### src/rtl/ps2_rx.sv
`timescale 1ns/1ps
// PS/2 keyboard receiver: synchronizes and filters kclk, deserializes 11-bit frames,
// folds F0/E0 prefixes into is_break/is_ext and flags parity/stop/timeout errors.
//
// state  | meaning
// IDLE   | waiting for a start bit (sampled 0)
// DATA   | shifting in 8 data bits, LSB first
// PARITY | capturing the odd-parity bit
// STOP   | checking stop bit and parity, then delivering or flagging
module ps2_rx #(
    parameter int FILTER_LEN  = 8,
    parameter int TIMEOUT_CYC = 50000
) (
    input  logic       clk,
    input  logic       rst,
    input  logic       kclk,
    input  logic       kdata,
    output logic [7:0] code,
    output logic       code_valid,
    output logic       is_break,
    output logic       is_ext,
    output logic       frame_err
);
    localparam int FW = $clog2(FILTER_LEN + 1);
    localparam int TW = $clog2(TIMEOUT_CYC + 1);

    typedef enum logic [1:0] {IDLE, DATA, PARITY, STOP} state_t;

    logic [1:0]    kclk_sync;
    logic [1:0]    kdata_sync;
    logic          kclk_filt;
    logic          kclk_filt_d;
    logic [FW-1:0] filt_cnt;
    logic          fall;
    logic          bit_in;

    state_t        state;
    logic [2:0]    bit_cnt;
    logic [7:0]    shreg;
    logic          parity;
    logic [TW-1:0] to_cnt;
    logic          break_pend;
    logic          ext_pend;
    logic          expire;

    assign fall   = kclk_filt_d & ~kclk_filt;
    assign bit_in = kdata_sync[1];
    // An edge arriving in the expiry cycle wins over the timeout.
    assign expire = (state != IDLE) && (to_cnt == TW'(TIMEOUT_CYC)) && !fall;

    // Idle-bus level is 1, so synchronizers and filter preset high.
    always_ff @(posedge clk) begin
        if (rst) begin
            kclk_sync   <= 2'b11;
            kdata_sync  <= 2'b11;
            kclk_filt   <= 1'b1;
            kclk_filt_d <= 1'b1;
            filt_cnt    <= '0;
        end else begin
            kclk_sync   <= {kclk_sync[0], kclk};
            kdata_sync  <= {kdata_sync[0], kdata};
            kclk_filt_d <= kclk_filt;
            if (kclk_sync[1] == kclk_filt) begin
                filt_cnt <= '0;
            end else if (filt_cnt == FW'(FILTER_LEN - 1)) begin
                kclk_filt <= kclk_sync[1];
                filt_cnt  <= '0;
            end else begin
                filt_cnt <= filt_cnt + 1'b1;
            end
        end
    end

    always_ff @(posedge clk) begin
        if (rst) begin
            state      <= IDLE;
            bit_cnt    <= '0;
            shreg      <= '0;
            parity     <= 1'b0;
            to_cnt     <= '0;
            break_pend <= 1'b0;
            ext_pend   <= 1'b0;
            code       <= 8'h00;
            code_valid <= 1'b0;
            is_break   <= 1'b0;
            is_ext     <= 1'b0;
            frame_err  <= 1'b0;
        end else begin
            code_valid <= 1'b0;
            frame_err  <= 1'b0;

            if (state == IDLE || fall)
                to_cnt <= '0;
            else if (to_cnt != TW'(TIMEOUT_CYC))
                to_cnt <= to_cnt + 1'b1;

            if (fall) begin
                case (state)
                    IDLE: begin
                        if (!bit_in) begin
                            state   <= DATA;
                            bit_cnt <= '0;
                        end
                    end
                    DATA: begin
                        shreg   <= {bit_in, shreg[7:1]};
                        bit_cnt <= bit_cnt + 1'b1;
                        if (bit_cnt == 3'd7)
                            state <= PARITY;
                    end
                    PARITY: begin
                        parity <= bit_in;
                        state  <= STOP;
                    end
                    STOP: begin
                        state <= IDLE;
                        if (bit_in && (^{shreg, parity})) begin
                            if (shreg == 8'hF0) begin
                                break_pend <= 1'b1;
                            end else if (shreg == 8'hE0) begin
                                ext_pend <= 1'b1;
                            end else begin
                                code       <= shreg;
                                is_break   <= break_pend;
                                is_ext     <= ext_pend;
                                code_valid <= 1'b1;
                                break_pend <= 1'b0;
                                ext_pend   <= 1'b0;
                            end
                        end else begin
                            frame_err <= 1'b1;
                        end
                    end
                    default: state <= IDLE;
                endcase
            end else if (expire) begin
                state     <= IDLE;
                frame_err <= 1'b1;
            end
        end
    end
endmodule

### config.mk
export PLATFORM = asap7
export DESIGN_NAME = ps2_rx
export DESIGN_NICKNAME = d
export VERILOG_FILES = /design/src/rtl/ps2_rx.sv
export SDC_FILE = /design/constraint.sdc
export NUM_CORES = 1
export LEC_CHECK = 0
export BUFFER_PORTS_ARGS = -buffer_cell BUFx3_ASAP7_75t_R
export CAP_MARGIN = 20
export CORE_ASPECT_RATIO = 0.6
export CORE_MARGIN = 2
export CORE_UTILIZATION = 50
export CORNER = BC
export DETAILED_ROUTE_END_ITERATION = 16
export PLACE_DENSITY = 0.74
export SLEW_MARGIN = 20
export SYNTH_ARGS = -nofsm -noshare
export SYNTH_HDL_FRONTEND = slang
export SYNTH_SLANG_ARGS = --single-unit
### constraint.sdc
# times in ps, capacitances in fF
create_clock -name clk -period 240 [get_ports clk]
set_input_delay 0 -clock clk [delete_from_list [all_inputs] [get_ports clk]]
set_output_delay 0 -clock clk [all_outputs]
set_load 1 [all_outputs]
==> results of run 1 <==
-- sequential cells by signal, indices dropped and copies added (netlist names), 2 cells and up --
name / flops
bit_cnt: 3
code: 8
filt_cnt: 4
kclk_sync: 2
kdata_sync: 2
shreg: 8
state: 2
to_cnt: 16
-- worst paths after layout --
| kind | endpoint | from | slack (ps) |
|---|---|---|---|
| worst max-delay path | to_cnt[10] | to_cnt[3] | 20 |
| worst min-delay path | kdata_sync[0] | kdata | 3 |
| worst max register to register | to_cnt[10] | to_cnt[3] | 20 |
| worst min register to register | kclk_sync[1] | kclk_sync[0] | 31 |
-- report_power, final --
part / internal (mW) / switching [mW]
combinational: 0.00562 / 0.00627
clock: 0.137 / 0.115
sequential: 0.337 / 0.00106
-- cells by family after synthesis --
group / Yosys count / share of synthesized area
buf+inv: 53 / 0.0795
flops: 54 / 0.456
compound gates: 45 / 0.144
simple gates: 94 / 0.255
xor+xnor: 14 / 0.0651
-- worst max-delay path, stage by stage (launching register included) --
cell	delay, ps
DFFHQNx1	47
OR5x1	38
BUFx3	18
OR3x4	34
OR2x2	22
OR3x1	25
NAND2x1	9
AND3x1	18
-- area by class of cell --
type	instances	area (sq um)
inverters	41	1.79
multi-input cells	153	16.0
clock inverters	1	0.102
fillers	351	27.1
flip-flops and latches	54	15.7
repair buffers	33	2.74
clock buffers	7	1.18
well taps	46	1.34
-- layer usage --
layer / up-vias / GRT usage / share of wire
M7: - / 0 / 0
M3: 99 / 0.0697 / 0.40
M4: 12 / 0.0210 / 0.091
M6: 0 / 0 / 0
M5: 0 / 0.00713 / 0.011
M2: 1172 / 0.122 / 0.49
M1: 921 / - / -
-- cells in the final DEF, fill, tap and decap left out, types with 5 or more instances in the layout --
cell      count
DFFHQNx1     54
BUFx2        10
AND2x2        6
OR3x1        11
XNOR2x2      10
OR4x1         6
AND3x1       22
NOR2x1        5
INVx1        41
NAND2x1      25
BUFx3        23
OAI21x1       5
BUFx4         5
OA211x2      21
AO21x1       13
==> impl_metrics.env, run 1 <==
export IMPL_status="finished, final reports clean"
export IMPL_worstSetupPathType="flip-flop to flip-flop"
export IMPL_yosysSeqAreaShare=0.456
export IMPL_drive_above_1_share=0.332
export IMPL_area_growth_pct=12.8
export IMPL_vias=2204
export IMPL_routed_wl_microns=551
export IMPL_p_total_mw=0.602
export IMPL_wl_m2_microns=271
export IMPL_whs_path_depth=5
export IMPL_synth_area_sq_um=34.5
export IMPL_maxCapViolCount=0
export IMPL_postCtsSetupBuffers=0
export IMPL_grt_pass1_wl_microns=900
export IMPL_synthFlopType="DFFHQNx1"
export IMPL_dp_hpwl_microns=409
export IMPL_maxSlewHeadroom=0.588
export IMPL_hold_viol=0
export IMPL_core_area_sq_um=66.1
export IMPL_die_h_microns=10.4
export IMPL_drv_slew=0
export IMPL_die_w_microns=14.7
export IMPL_cts_root_buf="BUFx4"
export IMPL_dp_cells=317
export IMPL_start_kind="flip-flop"
export IMPL_synth_cell_types=30
export IMPL_placed_cell_area_sq_um=36.9
export IMPL_yosysTopAreaCellShare=0.456
export IMPL_dp_slack_ps=17.7
export IMPL_fmax_mhz=4550
export IMPL_ys_ff_latch=54
export IMPL_arrival_ps=257
export IMPL_antenna_left=0
export IMPL_worstPathMaxFanout=4
export IMPL_insertion_delay_ps=45
export IMPL_grt_max_degree=31
export IMPL_fin_nets=292
export IMPL_stdcell_count=335
export IMPL_synth_common_cells="DFFHQNx1, INVx1, NAND2x1, AND3x1, OA211x2"
export IMPL_finalWeightedCongestion=0.550
export IMPL_synthArstFlopShare=0
export IMPL_finalCritPeriodShare=0.916
export IMPL_grt_total_usage=0.0447
export IMPL_p_leak_nw=26.6
export IMPL_cts_hold_buf=10
export IMPL_fin_skew_ps=3.30
export IMPL_ioPinCount=16
export IMPL_first_pass_iters=3
export IMPL_endpoint_kind="flip-flop"
export IMPL_n_antenna_cell=0
export IMPL_drt_iter0_drc=47
export IMPL_worst_slew_pin_slew_ps=132
export IMPL_row_count=23
export IMPL_io_buffer_count=15
export IMPL_wl_per_cell_microns=1.64
export IMPL_synthCells=260
export IMPL_cts_repair_resize_count=0
export IMPL_initial_core_util=0.522
export IMPL_period_needed_ps=220
export IMPL_synth_area_top_cells="DFFHQNx1, OA211x2, NAND2x1, AND3x1, INVx1"
export IMPL_clk_path_buf_depth=2
export IMPL_dieArea_sq_um=154
export IMPL_tns_ps=0
export IMPL_setup_viol=0
export IMPL_required_ps=277
export IMPL_synthesis_nets=264
export IMPL_cts_tree="built"
export IMPL_grt_pass1_vias=1884
export IMPL_drcViolationCount=0
export IMPL_cts_sinks=54
export IMPL_path_clk_slew_ps=22
export IMPL_wl_m4_microns=50
export IMPL_worst_slack_ps=20.2
export IMPL_peakVddDrop_mv=9.38
export IMPL_postSynthAreaPerCell_sq_um=0.133
export IMPL_ff2ff_path_depth=7
export IMPL_p_per_area_nw_per_um2=15500
export IMPL_fin_hold_ws_ps=2.78
export IMPL_post_route_cell_area_sq_um=38.9
export IMPL_synth_area_leader_cell="DFFHQNx1"
export IMPL_h_tree_depth=2
export IMPL_drt_vias_per_instance=6.58
export IMPL_numCtsBuffers=5
export IMPL_synth_warnings=1
export IMPL_overflow=0
export IMPL_yosysMostFrequentCell="DFFHQNx1"
export IMPL_grt_setup_unrepaired="no"
export IMPL_min_path_type="input pin to flip-flop"
export IMPL_wl_m3_microns=223
export IMPL_fin_util=0.589
(Power assumes the default switching activity.)
==> inputs of run 2 (changes only) <==
CTS_BUF_LIST = BUFx8_ASAP7_75t_R   (was unset)
==> impl_metrics.env, run 2 (synthesis gave the netlist of run 1 again) <==
export IMPL_min_path_type="input pin to flip-flop"
export IMPL_swShare=0.220
export IMPL_postCtsSetupBuffers=0
export IMPL_antenna_left=0
export IMPL_drt_iter0_drc=58
export IMPL_drive_above_1_share=0.330
export IMPL_path_clk_slew_ps=15
export IMPL_vias=2185
export IMPL_dp_cells=317
export IMPL_clk_path_buf_depth=2
export IMPL_core_area_sq_um=66.1
export IMPL_grt_pass1_wl_microns=893
export IMPL_overflow=0
export IMPL_worstSetupPathType="flip-flop to flip-flop"
export IMPL_switching_power_mw=0.126
export IMPL_clkPwrFrac=0.385
export IMPL_r2r_end="to_cnt[10]"
export IMPL_p_seq_frac=0.594
export IMPL_numCtsBuffers=5
export IMPL_cts_repair_resize_count=0
export IMPL_whs_path_depth=5
export IMPL_first_pass_iters=3
export IMPL_layout_commonest_cell="DFFHQNx1"
export IMPL_dieArea_sq_um=154
export IMPL_area_growth_pct=12.1
export IMPL_tns_ps=0
export IMPL_reg2reg_slack_ps=19
export IMPL_combPwrFrac=0.021
export IMPL_critPathSlowestCell="DFFHQNx1"
export IMPL_start_kind="flip-flop"
export IMPL_die_h_microns=10.4
export IMPL_worstPathMaxFanout=4
export IMPL_status="finished, final reports clean"
export IMPL_finalWeightedCongestion=0.550
export IMPL_initial_core_util=0.522
export IMPL_regArea_sq_um=15.7
export IMPL_p_per_area_nw_per_um2=14800
export IMPL_cpPeakStageDelay_ps=45
export IMPL_path_cells="OR5x1, BUFx3, OR3x4, OR2x2, OR3x1, NAND2x1, AND3x1"
export IMPL_maxCapViolCount=0
export IMPL_cts_hold_buf=9
export IMPL_routed_wl_microns=552
export IMPL_fin_nets=291
export IMPL_reg2reg_from="to_cnt[3]"
export IMPL_gr_usage_m3=0.0675
export IMPL_largestRegisters="to_cnt (16), code (8), shreg (8)"
export IMPL_required_ps=270
export IMPL_largest_register_ffs=16
export IMPL_grtUsagem2=0.122
export IMPL_stdcell_count=334
export IMPL_p_leak_nw=26.4
export IMPL_hold_start="rst"
export IMPL_cts_root_buf="BUFx8"
export IMPL_n_antenna_cell=0
export IMPL_grt_pass1_vias=1854
export IMPL_setup_viol=0
export IMPL_insertion_delay_ps=38
export IMPL_grt_max_degree=31
export IMPL_period_needed_ps=221
export IMPL_grt_setup_unrepaired="no"
export IMPL_dp_hpwl_microns=409
export IMPL_cts_sinks=54
export IMPL_hold_viol=0
export IMPL_ioPinCount=16
export IMPL_fmax_mhz=4520
export IMPL_busiest_layer="M2"
export IMPL_fill_cells=356
export IMPL_die_w_microns=14.7
export IMPL_peakVddDrop_mv=7.61
export IMPL_worst_slew_pin_slew_ps=131
export IMPL_min_delay_worst_endpoint="code[3]"
export IMPL_drt_vias_per_instance=6.54
export IMPL_endpoint_kind="flip-flop"
export IMPL_multi_input_area_sq_um=16.0
export IMPL_ff2ff_path_depth=7
export IMPL_internal_power_mw=0.447
export IMPL_row_count=23
export IMPL_io_buffer_count=15
export IMPL_wl_per_cell_microns=1.65
export IMPL_drcViolationCount=0
export IMPL_drv_slew=0
export IMPL_mostFrequentLayoutCells="DFFHQNx1, INVx1, NAND2x1"
export IMPL_finalCritPeriodShare=0.921
export IMPL_h_tree_depth=2
export IMPL_grt_total_usage=0.0447
export IMPL_arrival_ps=251
export IMPL_top_register="to_cnt"
export IMPL_maxSlewHeadroom=0.591
export IMPL_cts_tree="built"
export IMPL_fin_skew_ps=2.03
export IMPL_m4_usage=0.0202
[run 2: changes by cell type in the layout (fill, tap and decap cells not counted), sizes merged]
cell	delta
INV	+2
BUF	-3
[run 2: routing by layer]
layer | share of wire | wire (microns)
M5 | 0.013 | 7
M2 | 0.51 | 279
M4 | 0.076 | 42
M6 | 0 | 0
M7 | 0 | 0
M3 | 0.40 | 222
[run 2: worst max-delay path, delay by kind of cell (launching register included)]
kind          cells  cell delay [ps]
flops             1               45
buf+inv           1               18
simple gates      6              149
[run 2: area by class of cell]
cell class                 instances  area share
timing repair buffer              32      0.0690
inverter                          41      0.0464
multi-input combinational        153       0.414
clock buffer                       5      0.0226
sequential                        54       0.407
tap                               46      0.0347
clock inverter                     3     0.00641
[run 2: through the flow]
stage | util | hold WS, ps | instance area [sq um] | setup WS [ps] | power, mW
2_1_floorplan | - | 4.55 | 34.5 | 8.66 | 0.360
3_3_place_gp | 0.559 | 15.7 | 36.9 | 20.3 | 0.361
3_5_place_dp | 0.559 | 15.7 | 36.9 | 17.7 | 0.361
4_1_cts | 0.586 | 7.62 | 38.7 | 21.2 | 0.574
5_1_grt | 0.586 | 8.10 | 38.7 | 17.3 | 0.586
6_report | 0.586 | 7.26 | 38.7 | 18.9 | 0.574
[run 2: how the worst max path moves through the flow]
stage              start    endpoint  depth (start not counted)
3_5_place_dp   to_cnt[3]  to_cnt[10]                          7
3_3_place_gp   to_cnt[3]  to_cnt[10]                          7
6_report       to_cnt[3]  to_cnt[10]                          7
5_1_grt        to_cnt[3]  to_cnt[10]                          7
4_1_cts        to_cnt[3]  to_cnt[10]                          7
2_1_floorplan  to_cnt[3]  to_cnt[15]                          6
[run 2: power by group through the flow]
stage          combinational, mW  sequential (mW)  clock (mW)
2_1_floorplan            0.00745            0.352           0
5_1_grt                   0.0126            0.340       0.233
3_5_place_dp             0.00864            0.352           0
4_1_cts                   0.0120            0.341       0.222
6_report                  0.0119            0.341       0.221
3_3_place_gp             0.00857            0.352           0
==> inputs of run 3 (changes only) <==
==> constraint.sdc (replaced) <==
# times in ps, capacitances in fF
create_clock -name clk -period 240 [get_ports clk]
set_input_delay 48 -clock clk [delete_from_list [all_inputs] [get_ports clk]]
set_output_delay 48 -clock clk [all_outputs]
set_load 1 [all_outputs]
==> impl_metrics.env, run 3 (synthesis gave the netlist of run 1 again) <==
export IMPL_worstSetupPathType="flip-flop to flip-flop"
export IMPL_arrival_ps=249
export IMPL_numCtsBuffers=5
export IMPL_postCtsSetupBuffers=0
export IMPL_finalCritPeriodShare=0.914
export IMPL_endpoint_kind="flip-flop"
export IMPL_peakVddDrop_mv=8.46
export IMPL_cts_hold_buf=0
export IMPL_wl_per_cell_microns=1.66
export IMPL_h_tree_depth=2
export IMPL_start_kind="flip-flop"
export IMPL_drt_vias_per_instance=6.70
export IMPL_cts_repair_resize_count=0
export IMPL_grt_total_usage=0.0440
export IMPL_layout_commonest_cell="DFFHQNx1"
export IMPL_clk_path_buf_depth=2
export IMPL_p_seq_frac=0.601
export IMPL_drv_slew=0
export IMPL_switching_power_mw=0.109
export IMPL_cpPeakStageDelay_ps=44
export IMPL_largest_register_ffs=16
export IMPL_swShare=0.193
export IMPL_min_path_type="input pin to flip-flop"
export IMPL_internal_power_mw=0.458
export IMPL_hold_viol=0
export IMPL_insertion_delay_ps=38
export IMPL_wl_m2_microns=282
export IMPL_antenna_left=0
export IMPL_first_pass_iters=4
export IMPL_worst_slew_pin_slew_ps=92.0
export IMPL_ff2ff_path_depth=7
export IMPL_whs_path_depth=2
export IMPL_io_buffer_count=15
export IMPL_path_cells="OR5x1, BUFx3, OR3x4, OR2x2, OR3x1, NAND2x1, AND3x1"
export IMPL_setup_viol=0
export IMPL_routed_wl_microns=540
export IMPL_drcViolationCount=0
export IMPL_mostFrequentLayoutCells="DFFHQNx1, INVx1, NAND2x1, BUFx3, AND3x1"
export IMPL_die_h_microns=10.4
export IMPL_grt_setup_unrepaired="no"
export IMPL_path_clk_slew_ps=13
export IMPL_grt_pass1_wl_microns=881
export IMPL_status="finished, final reports clean"
export IMPL_wl_m3_microns=204
export IMPL_dieArea_sq_um=154
export IMPL_top_register="to_cnt"
export IMPL_dp_hpwl_microns=405
export IMPL_fin_skew_ps=2.71
export IMPL_cts_tree="built"
export IMPL_stdcell_count=325
export IMPL_wl_m4_microns=45
export IMPL_p_per_area_nw_per_um2=14900
export IMPL_overflow=0
export IMPL_core_area_sq_um=66.1
export IMPL_ioPinCount=16
export IMPL_critPathSlowestCell="DFFHQNx1"
export IMPL_fmax_mhz=4560
export IMPL_period_needed_ps=219
export IMPL_n_antenna_cell=0
export IMPL_p_total_mw=0.567
export IMPL_clkPwrFrac=0.382
export IMPL_required_ps=269
export IMPL_die_w_microns=14.7
export IMPL_cts_sinks=54
export IMPL_combPwrFrac=0.017
export IMPL_dp_slack_ps=18.3
export IMPL_grt_max_degree=17
export IMPL_drt_iter0_drc=97
export IMPL_initial_core_util=0.522
export IMPL_grt_pass1_vias=1907
export IMPL_vias=2179
export IMPL_worstPathMaxFanout=4
export IMPL_dp_cells=319
export IMPL_row_count=23
export IMPL_tns_ps=0
export IMPL_area_growth_pct=10.5
export IMPL_p_leak_nw=26.0
export IMPL_fin_nets=284
export IMPL_cts_root_buf="BUFx8"
export IMPL_finalWeightedCongestion=0.567
export IMPL_largestRegisters="to_cnt (16), code (8), shreg (8)"
export IMPL_drive_above_1_share=0.308
export IMPL_maxCapViolCount=0
export IMPL_worst_slack_ps=20.7
export IMPL_maxSlewHeadroom=0.712
run 3: cell types whose count changed in the layout (fill, tap and decap cells not counted), sizes merged:
cell and delta:
BUF -6, INV -3
run 3: power by group through the flow:
stage                     clock network [mW]  logic (mW)  registers, mW
after floorplan                            0     0.00745          0.352
after global placement                     0     0.00950          0.352
after detailed placement                   0     0.00958          0.352
after CTS                              0.219     0.00964          0.341
after global routing                   0.229      0.0101          0.341
final                                  0.216     0.00958          0.341
run 3: path summary, 6_finish.rpt:
path                               startpoint       endpoint  slack (ps)
worst max-delay path                to_cnt[3]     to_cnt[10]          21
worst min-delay path                    kdata  kdata_sync[0]          23
worst min register to register  kdata_sync[0]  kdata_sync[1]          31
worst max register to register      to_cnt[3]     to_cnt[10]          21
run 3: routing by layer:
layer,vias to the layer above,part of all wire,GRT usage
M3,92,0.38,0.0648
M7,-,0,0
M6,0,0,0
M5,0,0.013,0.0111
M1,903,-,-
M2,1170,0.52,0.122
M4,14,0.083,0.0197
run 3: worst max-delay path: cells and delay by family (launching register included):
family | cells | cell delay [ps]
simple gates | 6 | 148
flops | 1 | 44
buf+inv | 1 | 18
run 3: layout make-up:
class                      instances  area (sq um)
clock buffer                       6          1.05
fill                             332          27.9
inverter                          41          1.79
multi-input combinational        153          16.0
sequential                        54          15.7
tap                               46          1.34
timing repair buffer              25          2.19
run 3: per-stage QoR:
step	hold WS, ps	cell area (sq um)	util
detailed placement	31.3	37.1	0.561
finish	23.4	38.1	0.577
global route	21.9	38.1	0.577
CTS	22.4	38.1	0.577
global placement	31.2	37.1	0.561
floorplan	30.4	34.5	-
